## src/rtl/param_user_auth.sv

```systemverilog
// Multi-user login controller: collects an ID then a password as 4-bit digits and checks them
// against parameter credential tables, with guest login, failed-attempt lockout and entry timeout.
module param_user_auth #(
    parameter int NUM_USERS      = 4,
    parameter int ID_DIGITS      = 4,
    parameter int PW_DIGITS      = 4,
    parameter int ID_W           = 5,
    parameter logic [NUM_USERS*4*ID_DIGITS-1:0] ID_TABLE = {16'h4444, 16'h3333, 16'h2222, 16'h1234},
    parameter logic [NUM_USERS*4*PW_DIGITS-1:0] PW_TABLE = {16'h0004, 16'h0003, 16'h0002, 16'h5678},
    parameter int MAX_FAILS      = 3,
    parameter int LOCK_CYCLES    = 1000,
    parameter int TIMEOUT_CYCLES = 5000
) (
    input  logic            clk,
    input  logic            rst,
    input  logic            Game_Enter,
    input  logic [3:0]      User_digit,
    input  logic            GCLogOut,
    output logic            LogIn,
    output logic            LogOut,
    output logic [ID_W-1:0] InternalID,
    output logic            Locked,
    output logic            AuthFail
);

    localparam int IDW    = 4 * ID_DIGITS;
    localparam int PWW    = 4 * PW_DIGITS;
    localparam int MAXD   = (ID_DIGITS > PW_DIGITS) ? ID_DIGITS : PW_DIGITS;
    localparam int CNT_W  = $clog2(MAXD + 1);
    localparam int TMR_W  = $clog2(TIMEOUT_CYCLES + 1);
    localparam int LCK_W  = $clog2(LOCK_CYCLES + 1);
    localparam int FL_W   = $clog2(MAX_FAILS + 1);

    localparam logic [CNT_W-1:0] ID_LAST   = CNT_W'(ID_DIGITS - 1);
    localparam logic [CNT_W-1:0] PW_LAST   = CNT_W'(PW_DIGITS - 1);
    localparam logic [TMR_W-1:0] TMO_LAST  = TMR_W'(TIMEOUT_CYCLES - 1);
    localparam logic [LCK_W-1:0] LOCK_LAST = LCK_W'(LOCK_CYCLES - 1);
    localparam logic [FL_W-1:0]  FAIL_MAX  = FL_W'(MAX_FAILS);

    typedef enum logic [1:0] {
        ID_ENTRY,
        PW_ENTRY,
        LOGGED_IN,
        LOCKED
    } state_t;

    state_t           r_state;
    logic [CNT_W-1:0] r_cnt;
    logic [IDW-1:0]   r_id_shift;
    logic [PWW-1:0]   r_pw_shift;
    logic             r_id_valid;
    logic [ID_W-1:0]  r_user_idx;
    logic [TMR_W-1:0] r_timer;
    logic [LCK_W-1:0] r_lock_cnt;
    logic [FL_W-1:0]  r_fail;

    logic [IDW-1:0]   w_id_next;
    logic [PWW-1:0]   w_pw_next;
    logic             w_match;
    logic [ID_W-1:0]  w_idx;
    logic [PWW-1:0]   w_exp_pw;
    logic             w_pw_ok;
    logic [FL_W-1:0]  w_fail_inc;

    assign w_id_next = IDW'({r_id_shift, User_digit});
    assign w_pw_next = PWW'({r_pw_shift, User_digit});

    // Descending scan so the lowest matching table index is the one left standing.
    always_comb begin
        w_match = 1'b0;
        w_idx   = '0;
        for (int i = NUM_USERS - 1; i >= 0; i--) begin
            if (ID_TABLE[i*IDW +: IDW] == w_id_next) begin
                w_match = 1'b1;
                w_idx   = ID_W'(i);
            end
        end
    end

    always_comb begin
        w_exp_pw = '0;
        for (int i = 0; i < NUM_USERS; i++) begin
            if (r_user_idx == ID_W'(i)) begin
                w_exp_pw = PW_TABLE[i*PWW +: PWW];
            end
        end
    end

    assign w_pw_ok    = r_id_valid && (w_pw_next == w_exp_pw);
    assign w_fail_inc = (r_fail == FAIL_MAX) ? r_fail : r_fail + 1'b1;

    always_ff @(posedge clk or negedge rst) begin
        if (!rst) begin
            r_state    <= ID_ENTRY;
            r_cnt      <= '0;
            r_id_shift <= '0;
            r_pw_shift <= '0;
            r_id_valid <= 1'b0;
            r_user_idx <= '0;
            r_timer    <= '0;
            r_lock_cnt <= '0;
            r_fail     <= '0;
            LogIn      <= 1'b0;
            LogOut     <= 1'b1;
            InternalID <= '0;
            Locked     <= 1'b0;
            AuthFail   <= 1'b0;
        end else begin
            AuthFail <= 1'b0;
            case (r_state)
                ID_ENTRY: begin
                    if (Game_Enter) begin
                        if (r_cnt == ID_LAST) begin
                            r_cnt      <= '0;
                            r_id_shift <= '0;
                            if (w_id_next == '0) begin
                                r_state    <= LOGGED_IN;
                                LogIn      <= 1'b1;
                                LogOut     <= 1'b0;
                                InternalID <= '0;
                                r_fail     <= '0;
                            end else begin
                                r_state    <= PW_ENTRY;
                                r_id_valid <= w_match;
                                r_user_idx <= w_idx;
                                r_pw_shift <= '0;
                                r_timer    <= '0;
                            end
                        end else begin
                            r_cnt      <= r_cnt + 1'b1;
                            r_id_shift <= w_id_next;
                        end
                    end
                end

                PW_ENTRY: begin
                    if (Game_Enter) begin
                        r_timer <= '0;
                        if (r_cnt == PW_LAST) begin
                            r_cnt      <= '0;
                            r_pw_shift <= '0;
                            if (w_pw_ok) begin
                                r_state    <= LOGGED_IN;
                                LogIn      <= 1'b1;
                                LogOut     <= 1'b0;
                                InternalID <= ID_W'(r_user_idx + 1'b1);
                                r_fail     <= '0;
                            end else begin
                                AuthFail <= 1'b1;
                                r_fail   <= w_fail_inc;
                                if (w_fail_inc == FAIL_MAX) begin
                                    r_state    <= LOCKED;
                                    Locked     <= 1'b1;
                                    r_lock_cnt <= '0;
                                end else begin
                                    r_state <= ID_ENTRY;
                                end
                            end
                        end else begin
                            r_cnt      <= r_cnt + 1'b1;
                            r_pw_shift <= w_pw_next;
                        end
                    end else if (r_timer == TMO_LAST) begin
                        // Abandoned entry: drop partial digits without counting a failure.
                        r_state    <= ID_ENTRY;
                        r_cnt      <= '0;
                        r_pw_shift <= '0;
                        r_timer    <= '0;
                    end else begin
                        r_timer <= r_timer + 1'b1;
                    end
                end

                LOGGED_IN: begin
                    if (GCLogOut) begin
                        r_state    <= ID_ENTRY;
                        r_cnt      <= '0;
                        LogIn      <= 1'b0;
                        LogOut     <= 1'b1;
                        InternalID <= '0;
                    end
                end

                LOCKED: begin
                    if (r_lock_cnt == LOCK_LAST) begin
                        r_state    <= ID_ENTRY;
                        r_cnt      <= '0;
                        r_lock_cnt <= '0;
                        r_fail     <= '0;
                        Locked     <= 1'b0;
                    end else begin
                        r_lock_cnt <= r_lock_cnt + 1'b1;
                    end
                end

                default: begin
                    r_state <= ID_ENTRY;
                end
            endcase
        end
    end

endmodule

```

## config.mk

```make
export PLATFORM = asap7
export DESIGN_NAME = param_user_auth
export DESIGN_NICKNAME = d
export VERILOG_FILES = /design/src/rtl/param_user_auth.sv
export SDC_FILE = /design/constraint.sdc
export NUM_CORES = 1
export LEC_CHECK = 0
export BUFFER_PORTS_ARGS = -buffer_cell BUFx2_ASAP7_75t_R
export CORE_ASPECT_RATIO = 0.75
export CORE_UTILIZATION = 50
export CORNER = TC
export CTS_CLUSTER_SIZE = 24
export DETAILED_ROUTE_END_ITERATION = 16
export MAX_ROUTING_LAYER = M5
export PLACE_DENSITY_LB_ADDON = 0.05
export SLEW_MARGIN = 15
export SYNTH_ARGS = -nofsm -noshare
export SYNTH_HDL_FRONTEND = slang
export SYNTH_SLANG_ARGS = --single-unit
```

## constraint.sdc

```tcl
# times in ps, capacitances in fF
create_clock -name clk -period 837 [get_ports clk]
set_input_delay 83.7 -clock clk [delete_from_list [all_inputs] [get_ports clk]]
set_output_delay 83.7 -clock clk [all_outputs]
set_load 3 [all_outputs]
```

## Word level (Yosys, flattened, before mapping)

Cells that the tools add are included.

- Reductions and logical operators: 18
- Bitwise operators: 1
- Add/subtract/negate cells: 5
- Equal/unequal tests: 29
- Muxes and demuxes: 92

Operators with widths:

| kind | number |
|---|---|
| 12-bit two-way mux | 7 |
| 13-bit two-way mux | 5 |
| 10-bit two-way mux | 5 |
| 5-bit two-way mux | 10 |
| 16-bit two-way mux | 3 |
| 2-bit two-way mux | 18 |
| 14-bit by 16-bit equality test with 1-bit output, first input constant | 2 |
| 1-bit two-way mux | 27 |
| 13-bit case mux with 2 select lines | 1 |
| 12-bit case mux with 2 select lines | 1 |
| 2-bit != test, second input constant | 11 |
| 10-bit case mux with 2 select lines | 1 |
| 3-bit two-way mux | 6 |
| 13-bit by 16-bit equality test with 1-bit output, first input constant | 1 |
| 15-bit by 16-bit equality test with 1-bit output, first input constant | 1 |
| 16-bit equality test | 1 |
| 16-bit zero test | 1 |
| 15-bit two-way mux | 1 |
| 5-bit case mux with 3 select lines | 1 |
| 13-bit by 1-bit adder with 13-bit output, second input constant | 1 |
| 13-bit equality test, second input constant | 1 |
| 3-bit case mux with 4 select lines | 1 |
| 4-bit AND reduction | 3 |
| 6-bit AND reduction | 2 |
| 25 further kinds | 34 |

- Bits in registers: 69
- Output and inout port bits: 9

## Longest topological paths before layout

Gate-level depths: netlist of the first run.

- Word-level depth: 11
- Depth in mapped cells: 9
- Depth with buffers taken out: 7

## Least setup slack after synthesis of the first run

OpenSTA, ideal clock, no wires.

- Kind: register to register
- Start point: reg r_cnt[0]
- End point: reg r_timer[12]
- Setup time: 18.7 ps
- Slack: 509.3 ps
- Cell stages (with the launch flop): 8
- Data required time: 818.3 ps
- Data arrival time: 309.0 ps
- Path through: DFFASRHQNx1 > OR2x2 > OR3x1 > AO21x1 > AO21x2 > OR5x2 > XOR2x2 > AND2x2

- Cells in the longest elaborated chain, start to end: 3

RTL lines:

| element | RTL line | source |
|---|---|---|
| start, declared | 48 | `logic [CNT_W-1:0] r_cnt;` |
| start signal, assigned | 130 | `r_cnt <= r_cnt + 1'b1;` |
| start signal, assigned | 160 | `r_cnt <= r_cnt + 1'b1;` |
| 3-bit by 2-bit equality test with 1-bit output | 113 | `if (r_cnt == ID_LAST) begin` |
| 2-bit != test (no source line) | - |  |
| 4-bit AND reduction (no source line) | - |  |
| end signal, assigned | 170 | `r_timer <= r_timer + 1'b1;` |
| end, declared | 53 | `logic [TMR_W-1:0] r_timer;` |

No other way between the ends.
A chain may end at the register's enable or synchronous reset.

## Worst setup path in the final report of the first run

- Start point: reg r_state[0]
- End point: reg r_id_shift[3]

- Cells in the longest elaborated chain, start to end: 2

RTL lines:

| element | RTL line | source |
|---|---|---|
| start, declared | 47 | `state_t r_state;` |
| start signal, assigned | 94 | `r_state <= ID_ENTRY;` |
| start signal, assigned | 117 | `r_state <= LOGGED_IN;` |
| start signal, assigned | 123 | `r_state <= PW_ENTRY;` |
| 2-bit zero test | 110 | `case (r_state)` |
| 2-bit AND reduction (no source line) | - |  |
| end signal, assigned | 131 | `r_id_shift <= w_id_next;` |
| end, declared | 49 | `logic [IDW-1:0] r_id_shift;` |

No other way between the ends.

==> results of run 1 <==
[area by class of cell]
cell class / count / area [sq um] / area share (%)
Sequential cell: 64 / 24.3 / 42.5
Multi-Input combinational cell: 214 / 23.4 / 41.0
Tie cell: 66 / 2.89 / 5.06
Tap cell: 64 / 1.87 / 3.27
Inverter: 41 / 1.79 / 3.14
Clock buffer: 12 / 1.44 / 2.53
Timing Repair Buffer: 15 / 1.11 / 1.94
Clock inverter: 4 / 0.321 / 0.562
[routing by layer]
layer	up-vias	GRT usage, %	part of all wire (%)
M1	1273	-	-
M2	1910	20.1	46
M3	172	12.7	44
M4	17	2.71	8.7
M5	0	2.03	1.9
M6	0	-	0
M7	-	-	0
[placed cells by master, fill, tap and decap left out, types with 2 or more instances in the layout]
cell         instances
BUFx8                3
AND3x1              18
AND2x4               2
INVx3                2
INVx1               41
OR5x1                3
OR5x2                3
OR2x2                5
AO221x1              2
AO22x1               3
OR3x1               10
OR3x2                3
XOR2x2               5
AO32x1               2
NOR2x1              12
INVx4                2
OA21x2               9
AND4x1              10
BUFx4                9
AND2x2              14
OAI22x1             26
NOR3x1               2
DFFASRHQNx1         64
AO21x1              22
TIELOx1              2
BUFx2               14
TIEHIx1             64
AOI21x1              6
AO21x2               2
NAND2x1             17
OR4x1                6
OA211x2              7
OAI21x1             13
[through the flow]
step                util, %  std cells
CTS                    56.7        480
detailed placement     54.9        464
finish                 56.7        480
global route           56.7        480
global placement       54.9        464
floorplan                 -        403
[logic make-up after synthesis]
group           share of synthesized area, %
compound gates                          22.2
xor+xnor                                2.21
buf+inv                                 7.09
flops                                   47.2
other cells                            0.170
simple gates                            21.2
[registers in the layout, indices dropped and copies added, names as in the netlist, 3 cells and up]
| register | count |
|---|---|
| r_lock_cnt | 10 |
| r_timer | 13 |
| r_cnt | 3 |
| InternalID | 3 |
| r_pw_shift | 12 |
| r_id_shift | 12 |
[report_power, final]
group | switching, mW | internal [mW] | total (mW) | leakage, nW
sequential | 0.0433 | 0.116 | 0.159 | 9.92
clock | 0.0335 | 0.0332 | 0.0667 | 2.15
combinational | 0.0878 | 0.0711 | 0.159 | 23.9
[worst paths after layout]
kind / from / to / slack, ps / depth (start not counted)
worst max register to register: r_state[0] / r_id_shift[3] / 467 / 3
worst min register to register: r_pw_shift[9] / r_pw_shift[9] / 57 / 1
worst max-delay path: r_state[0] / r_id_shift[3] / 467 / 3
max in group asynchronous: rst / LogOut / 702 / 2
worst min-delay path: rst / r_lock_cnt[4] / 53 / 2
min in group clk: User_digit[3] / r_pw_shift[3] / 55 / 3
==> run summary, run 1 <==
outcome: complete, no violations
fmax: 2700 MHz
WHS: 53.0 ps
drt first pass iters: 3
H-tree Lvls: 3
Num CTS Buffers: 9
Final ANT Viol Nets: 0
final WL: 862 um
worst slew pin tran: 234 ps
core area: 101 sq um
total power: 0.385 mW
share of layout cells above drive strength 1: 21.6%
Syn Area/Cell: 0.152 sq um
post-synthesis register bit count: 64
cells after synthesis: 339
die area: 148 sq um
Sink Count: 64
endpoints failing hold: 0
Cell Rows: 32
synth unique cells: 44
Final Cell Area: 57.1 sq um
Post-route DRC: 0
prevailing post-synth register cell: DFFASRHQNx1
Buf+Inv Stages, Crit Path: 0
Seq/Total Area, Yosys: 47.2%
leakage: 35.9 nW
insertion delay to the later sink of the worst-skew pair: 63 ps
post-synth top area share: 47.2%
cell taking the most area after synthesis: DFFASRHQNx1
max-capacitance violation count: 0
CTS tree: done
Layout area overhead: 11.1%
crit path DAT: 410 ps
CP Capture Type: flop
largest net degree at the start of global routing: 65
RD Place Congestion: 0.610
GRT Util Overall: 9.92%
CP Class: reg2reg
Synth top cells by count: DFFASRHQNx1 (64), INVx1 (41), OAI22x1 (26), AO21x1 (22), AND3x1 (18)
clk buf depth: 2
Area contributors post-synth: DFFASRHQNx1 (47%), OAI22x1 (7.4%), AO21x1 (3.7%)
Final setup viols: 0
via count: 3372
Die H: 10.8 um
IO Port Bufs: 14
Critical Path Source Type: flop
count leader, synth: DFFASRHQNx1
M3 Routed Length: 377 um
Post-DP Area: 55.3 sq um
DRT M2 WL: 393 um
Slew Limit Fails: 0
min Tclk post-route: 370 ps
Max stage delay on crit path: 112 ps
nets: 419
global-route wire length before repair: 1440 um
fill cell count: 529
wire per inst: 1.80 um
total setup buffers inserted after CTS: 0
total grt overflow: 0
peak fanout along the critical path: 13
number of global-route vias before repair: 2952
Worst EP required: 877 ps
fraction of registers with async set/reset: 100%
dpl ws: 462 ps
post_cts resized: 0
Tightest Hold Check Type: in2async
vias per cell: 7.03
number of diodes: 0
P per Cell Area: 6740 mW/mm^2
Final period util: 44.2%
Ys Warns: 1
initial DRC count: 138
hold buffers post-CTS: 0
CP Cell Sequence: AND3x1 -> NAND2x1 -> OAI22x1
Worst-path clk slew: 23 ps
HPWL after detailed placement: 625 um
Final Skew: 4.46 ps
Initial Util: 51.0%
M4 WL post-DR: 75 um
die width: 13.7 um
peak supply drop: 0.00144 V
Rel. slew slack: 26.7%
Crit path max-delay family: simple AND/OR/NAND/NOR gates
post-synth design cell area: 51.4 sq um
root buf cell: BUFx4
RSZ-0062 raised after global routing: false
final worst slack: 467 ps
Final TNS setup: 0 ps
Ports: 17
Worst path slowest cell: AND3x1
(Power assumes the default switching activity.)
==> run 2: changes to the inputs <==
==> constraint.sdc (replaced) <==
# times in ps, capacitances in fF
create_clock -name clk -period 340 [get_ports clk]
set_input_delay 34 -clock clk [delete_from_list [all_inputs] [get_ports clk]]
set_output_delay 34 -clock clk [all_outputs]
set_load 3 [all_outputs]
==> run 2 against run 1 <==
Net effect: core utilization up 3.4 points; clock-buffer cell count up 1; sequential cell count unchanged; clock power rose to 2.6 times the previous value; fmax up 12%; via count up 5.5%; die area unchanged; total power rose to 2.7 times the previous value; combinational power rose to 3.2 times the previous value; register-to-register slack worse by 460 ps; final cell count up 7.5%; global-route usage up 0.38 points; critical endpoint is now r_timer[12]; largest power group is now combinational cells; highest routed layer unchanged.
==> run summary, run 2 (same netlist as run 1, synthesis figures left out) <==
most frequent cells in the layout: DFFASRHQNx1 (64), TIEHIx1 (64), INVx1 (41)
total grt overflow: 0 (unchanged)
RSZ-0062 raised after global routing: false
root buf cell: BUFx4
peak supply drop: 0.00401 V (+180%)
Final setup viols: 0 (unchanged)
vias per cell: 6.90 (-1.8%)
number of global-route vias before repair: 3148 (+6.6%)
clk buf depth: 2 (unchanged)
grt M3 use: 13.9% (+1.2 points)
Final TNS setup: 0 ps (unchanged)
max-capacitance violation count: 0 (unchanged)
Post-route DRC: 0 (unchanged)
via count: 3558 (+5.5%)
min Tclk post-route: 331 ps (-39.3 ps)
wire per inst: 1.77 um (-1.6%)
CTS tree: done
M3 Routed Length: 402 um (+6.6%)
HP Start: User_digit[3]
largest net degree at the start of global routing: 36 (-45%)
r2r startpoint: r_cnt[1]
Critical Path Source Type: flop
Initial Util: 51.0% (unchanged)
insertion delay to the later sink of the worst-skew pair: 62 ps (about the same)
Final Skew: 3.90 ps (-0.562 ps)
Cell Rows: 32 (unchanged)
share of layout cells above drive strength 1: 27.9% (+6.2 points)
global-route M4 utilization: 2.19% (-0.53 points)
number of diodes: 0 (unchanged)
endpoints failing hold: 0 (unchanged)
M4 WL post-DR: 84 um (+12%)
Layout area overhead: 17.7%
final WL: 912 um (+5.8%)
Tightest Hold Check Type: in2reg
die area: 148 sq um (unchanged)
die width: 13.7 um (unchanged)
Ports: 17 (unchanged)
core area: 101 sq um (unchanged)
Worst EP required: 385 ps (-492 ps)
Slew Limit Fails: 0 (unchanged)
H-tree Lvls: 3 (unchanged)
worst slew pin tran: 154 ps (-80.4 ps)
RD Place Congestion: 0.613 (+0.43%)
initial DRC count: 91 (-34%)
Final period util: 97.3% (+53 points)
Num CTS Buffers: 9 (unchanged)
outcome: complete, no violations
Worst-path clk slew: 21 ps (-2 ps)
DP Cell Count: 500 (+7.8%)
total power: 1.03 mW (+170%)
leakage: 41.5 nW (+15%)
cell depth of the worst flop-to-flop path: 7 (+4)
peak fanout along the critical path: 12 (-1)
crit path DAT: 376 ps (-35 ps)
Rel. slew slack: 51.8% (+25 points)
number of flip-flops in the largest register: 13 (unchanged)
Final ANT Viol Nets: 0 (unchanged)
GR Util M2: 20.5% (+0.36 points)
Die H: 10.8 um (unchanged)
nets: 457 (+9.1%)
WHS Path Cells: 3
Top Registers: r_timer x13, r_id_shift x12, r_pw_shift x12
grt peak-use layer: M2
HPWL after detailed placement: 686 um (+9.7%)
CP Capture Type: flop
GRT Util Overall: 10.3% (+0.38 points)
CP Class: reg2reg
P per Cell Area: 17100 mW/mm^2 (+150%)
IO Port Bufs: 14 (unchanged)
Crit. Startpoint: r_cnt[1]
Sink Count: 64 (unchanged)
fmax: 3020 MHz (+12%)
drt first pass iters: 3 (unchanged)
most flop-heavy register: r_timer
DRT M2 WL: 403 um (+2.5%)
Final Instance Count excl. Fillers: 516 (+7.5%)
global-route wire length before repair: 1480 um (+2.8%)
## run 2: changes by cell type in the layout (fill, tap and decap cells not counted), sizes merged
cell,before,now
INV,45,42
BUF,27,66
## run 2: repair_timing
item,CTS,global route
setup buffers,0,1
setup endpoints to repair,0,1
resized for setup,0,0
hold buffers,1,0
hold endpoints to repair,28,0
## run 2: power by group
part,switching (mW),leakage (nW),internal (mW)
combinational,0.276,29.2,0.234
clock,0.0766,2.34,0.0953
sequential,0.0655,9.92,0.285
total,0.418,41.5,0.614
## run 2: worst paths after layout
check	to	slack, ps
max in group asynchronous	r_timer[1]	236
min in group asynchronous	LogIn	9
hold / removal	r_id_shift[3]	8
hold reg to reg	r_pw_shift[9]	57
setup / recovery	r_timer[12]	9
setup reg to reg	r_timer[12]	9
## run 2: metal layers
metal	part of all wire, %	up-vias
M7	0	-
M6	0	0
M5	2.3	0
M4	9.2	22
M3	44	168
M2	44	2021
M1	-	1347
## run 2: metrics by stage
stage	setup slack, ps	hold WS (ps)	area, sq um	util, %
after floorplan	12.3	7.33	54.2	-
after global placement	17.2	56.7	58.5	58.1
after detailed placement	12.8	56.9	58.5	58.1
after CTS	9.79	5.08	60.4	59.9
after global routing	0.861	5.46	60.5	60.0
final	9.06	7.86	60.5	60.0
## run 2: area by class of cell
| type | count | area [sq um] |
|---|---|---|
| inverter | 41 | 1.79 |
| clock buffer | 13 | 1.71 |
| timing repair buffer | 53 | 4.48 |
| multi-input combinational | 214 | 23.4 |
| sequential | 64 | 24.3 |
| tap | 64 | 1.87 |
| clock inverter | 1 | 0.0875 |
| fill | 531 | 40.3 |
| tie | 66 | 2.89 |
## run 2: critical path, stage by stage (launching register included)
cell and delay (ps):
DFFASRHQNx1 67, OR2x2 32, OR3x1 33, AO21x1 22
AO21x2 43, OR5x2 63, XOR2x2 36, AND2x2 19
==> run 3: changes to the inputs <==
--- a/config.mk
+++ b/config.mk
@@ -9,10 +9,11 @@
 export CORE_ASPECT_RATIO = 0.75
 export CORE_UTILIZATION = 50
 export CORNER = TC
+export CTS_BUF_LIST = BUFx8_ASAP7_75t_R BUFx16f_ASAP7_75t_R
 export CTS_CLUSTER_SIZE = 24
 export DETAILED_ROUTE_END_ITERATION = 16
 export MAX_ROUTING_LAYER = M5
-export PLACE_DENSITY_LB_ADDON = 0.05
+export PLACE_DENSITY = 0.79
 export SLEW_MARGIN = 15
 export SYNTH_ARGS = -nofsm -noshare
 export SYNTH_HDL_FRONTEND = slang
==> run 3 against run 2 <==
Net effect: die area unchanged; worst setup slack got worse by 0.61 ps; combinational power decreased by 3%; critical path depth unchanged; register-to-register slack about the same; final cell count decreased by 0.19%; sequential cell count unchanged; total power increased by 1.3%; via count decreased by 0.22%; largest cell class unchanged.
==> run summary, run 3 (same netlist as run 1, synthesis figures left out) <==
switching power total: 0.410 mW (-1.8%)
drt first pass iters: 4 (+1)
P per Cell Area: 17200 mW/mm^2 (+0.84%)
peak supply drop: 0.00400 V (-0.38%)
Final Skew: 2.93 ps (-0.968 ps)
root buf cell: BUFx8
total power: 1.04 mW (+1.3%)
clk buf depth: 2 (unchanged)
WHS: 1.30 ps (-6.56 ps)
core area: 101 sq um (unchanged)
share of layout cells above drive strength 1: 27.3% (-0.60 points)
post_cts resized: 0 (unchanged)
Power Internal: 0.635 mW (+3.4%)
via count: 3550 (-0.22%)
initial DRC count: 102 (+12%)
Final Instance Count excl. Fillers: 515 (-0.19%)
CTS tree: done
sw frac: 39.3% (-1.2 points)
CP Capture Type: flop
Combinational Power Share: 47.4% (-2.0 points)
fmax: 3020 MHz (-0.18%)
max-capacitance violation count: 0 (unchanged)
number of diodes: 0 (unchanged)
die width: 13.7 um (unchanged)
Cell Rows: 32 (unchanged)
final WL: 881 um (-3.4%)
Final period util: 97.5% (+0.18 points)
DP Cell Count: 500 (unchanged)
Final ANT Viol Nets: 0 (unchanged)
endpoints failing hold: 0 (unchanged)
Sink Count: 64 (unchanged)
insertion delay to the later sink of the worst-skew pair: 53 ps (-9 ps)
Post-route DRC: 0 (unchanged)
wire per inst: 1.71 um (-3.2%)
HPWL after detailed placement: 657 um (-4.3%)
Final setup viols: 0 (unchanged)
Rel. slew slack: 52.0% (+0.21 points)
clock power share: 18.6% (+1.9 points)
global-route wire length before repair: 1490 um (+0.13%)
number of global-route vias before repair: 3168 (+0.64%)
final worst slack: 8.45 ps (-0.606 ps)
Slew Limit Fails: 0 (unchanged)
worst slew pin tran: 153 ps (-0.677 ps)
Critical Path Source Type: flop
M3 Routed Length: 413 um (+2.7%)
IO Port Bufs: 14 (unchanged)
crit path DAT: 366 ps (-10 ps)
min Tclk post-route: 332 ps (+0.606 ps)
H-tree Lvls: 3 (unchanged)
DRT M2 WL: 375 um (-6.9%)
Initial Util: 51.0% (unchanged)
Tightest Hold Check Type: in2async
nets: 456 (-0.22%)
Worst EP required: 374 ps (-11 ps)
Flop pwr share: 33.9% (about the same)
most frequent cells in the layout: DFFASRHQNx1 (64), TIEHIx1 (64), INVx1 (43)
total grt overflow: 0 (unchanged)
number of flip-flops in the largest register: 13 (unchanged)
dpl ws: 10.6 ps (-2.21 ps)
GRT Util Overall: 10.1% (-0.16 points)
Ports: 17 (unchanged)
Layout area overhead: 18.2%
die area: 148 sq um (unchanged)
CP Class: reg2reg
RD Place Congestion: 0.619 (+0.96%)
Final TNS setup: 0 ps (unchanged)
Num CTS Buffers: 9 (unchanged)
outcome: complete, no violations
vias per cell: 6.89 (about the same)
M4 WL post-DR: 68 um (-19%)
leakage: 42.0 nW (+1.2%)
Top Registers: r_timer x13, r_id_shift x12, r_pw_shift x12
largest net degree at the start of global routing: 29 (-19%)
Die H: 10.8 um (unchanged)
Worst-path clk slew: 14 ps (-7 ps)
most flop-heavy register: r_timer
peak fanout along the critical path: 11 (-1)
## run 3: cell count changes in the layout (fill, tap and decap cells not counted), sizes merged
| cell | change |
|---|---|
| BUF | -2 |
| INV | +1 |
## run 3: worst paths after layout
path | start | end | slack (ps) | depth (start not counted)
max | r_cnt[1] | r_timer[12] | 8 | 7
min | rst | r_pw_shift[0] | 1 | 1
min reg2reg | r_pw_shift[9] | r_pw_shift[9] | 56 | 1
max reg2reg | r_cnt[1] | r_timer[12] | 8 | 7
max in group asynchronous | rst | r_timer[12] | 254 | 2
min in group clk | User_digit[3] | r_id_shift[3] | 17 | 3
## run 3: layout make-up
type / count / area [sq um]
Clock inverter: 2 / 0.0875
Tie cell: 66 / 2.89
Tap cell: 64 / 1.87
Inverter: 41 / 1.79
Multi-Input combinational cell: 214 / 23.4
Clock buffer: 12 / 2.10
Timing Repair Buffer: 52 / 4.34
Fill cell: 511 / 40.0
Sequential cell: 64 / 24.3
## run 3: timing repair
action | CTS | global route
hold buffers | 0 | 0
setup buffers | 0 | 1
setup endpoints to repair | 0 | 2
## run 3: worst max-delay path, cell delays in order, from the launching register on
cell and delay (ps):
DFFASRHQNx1 63, OR2x2 32, OR3x1 33, AO21x1 22, AO21x2 42, OR5x2 64, XOR2x2 36, AND2x2 19
## run 3: routing by layer
layer  global-route usage, %  vias to the layer above  share of wire, %
M4                      2.27                       29               7.7
M3                      14.7                      182                47
M1                         -                     1345                 -
M5                      2.38                        0               2.6
M2                      18.8                     1994                43
M6                         -                        0                 0
M7                         -                        -                 0
## run 3: stage by stage
step	cell area, sq um	utilization, %
after floorplan	54.2	-
after global placement	58.5	58.0
after detailed placement	58.5	58.0
after CTS	60.7	60.2
after global routing	60.8	60.3
final	60.8	60.3
## run 3: power groups by stage
stage                     Combinational, mW  Sequential (mW)  Clock [mW]
after detailed placement              0.490            0.358           0
after CTS                             0.492            0.355       0.197
after floorplan                       0.407            0.365           0
final                                 0.496            0.355       0.195
after global placement                0.484            0.357           0
after global routing                  0.518            0.360       0.205
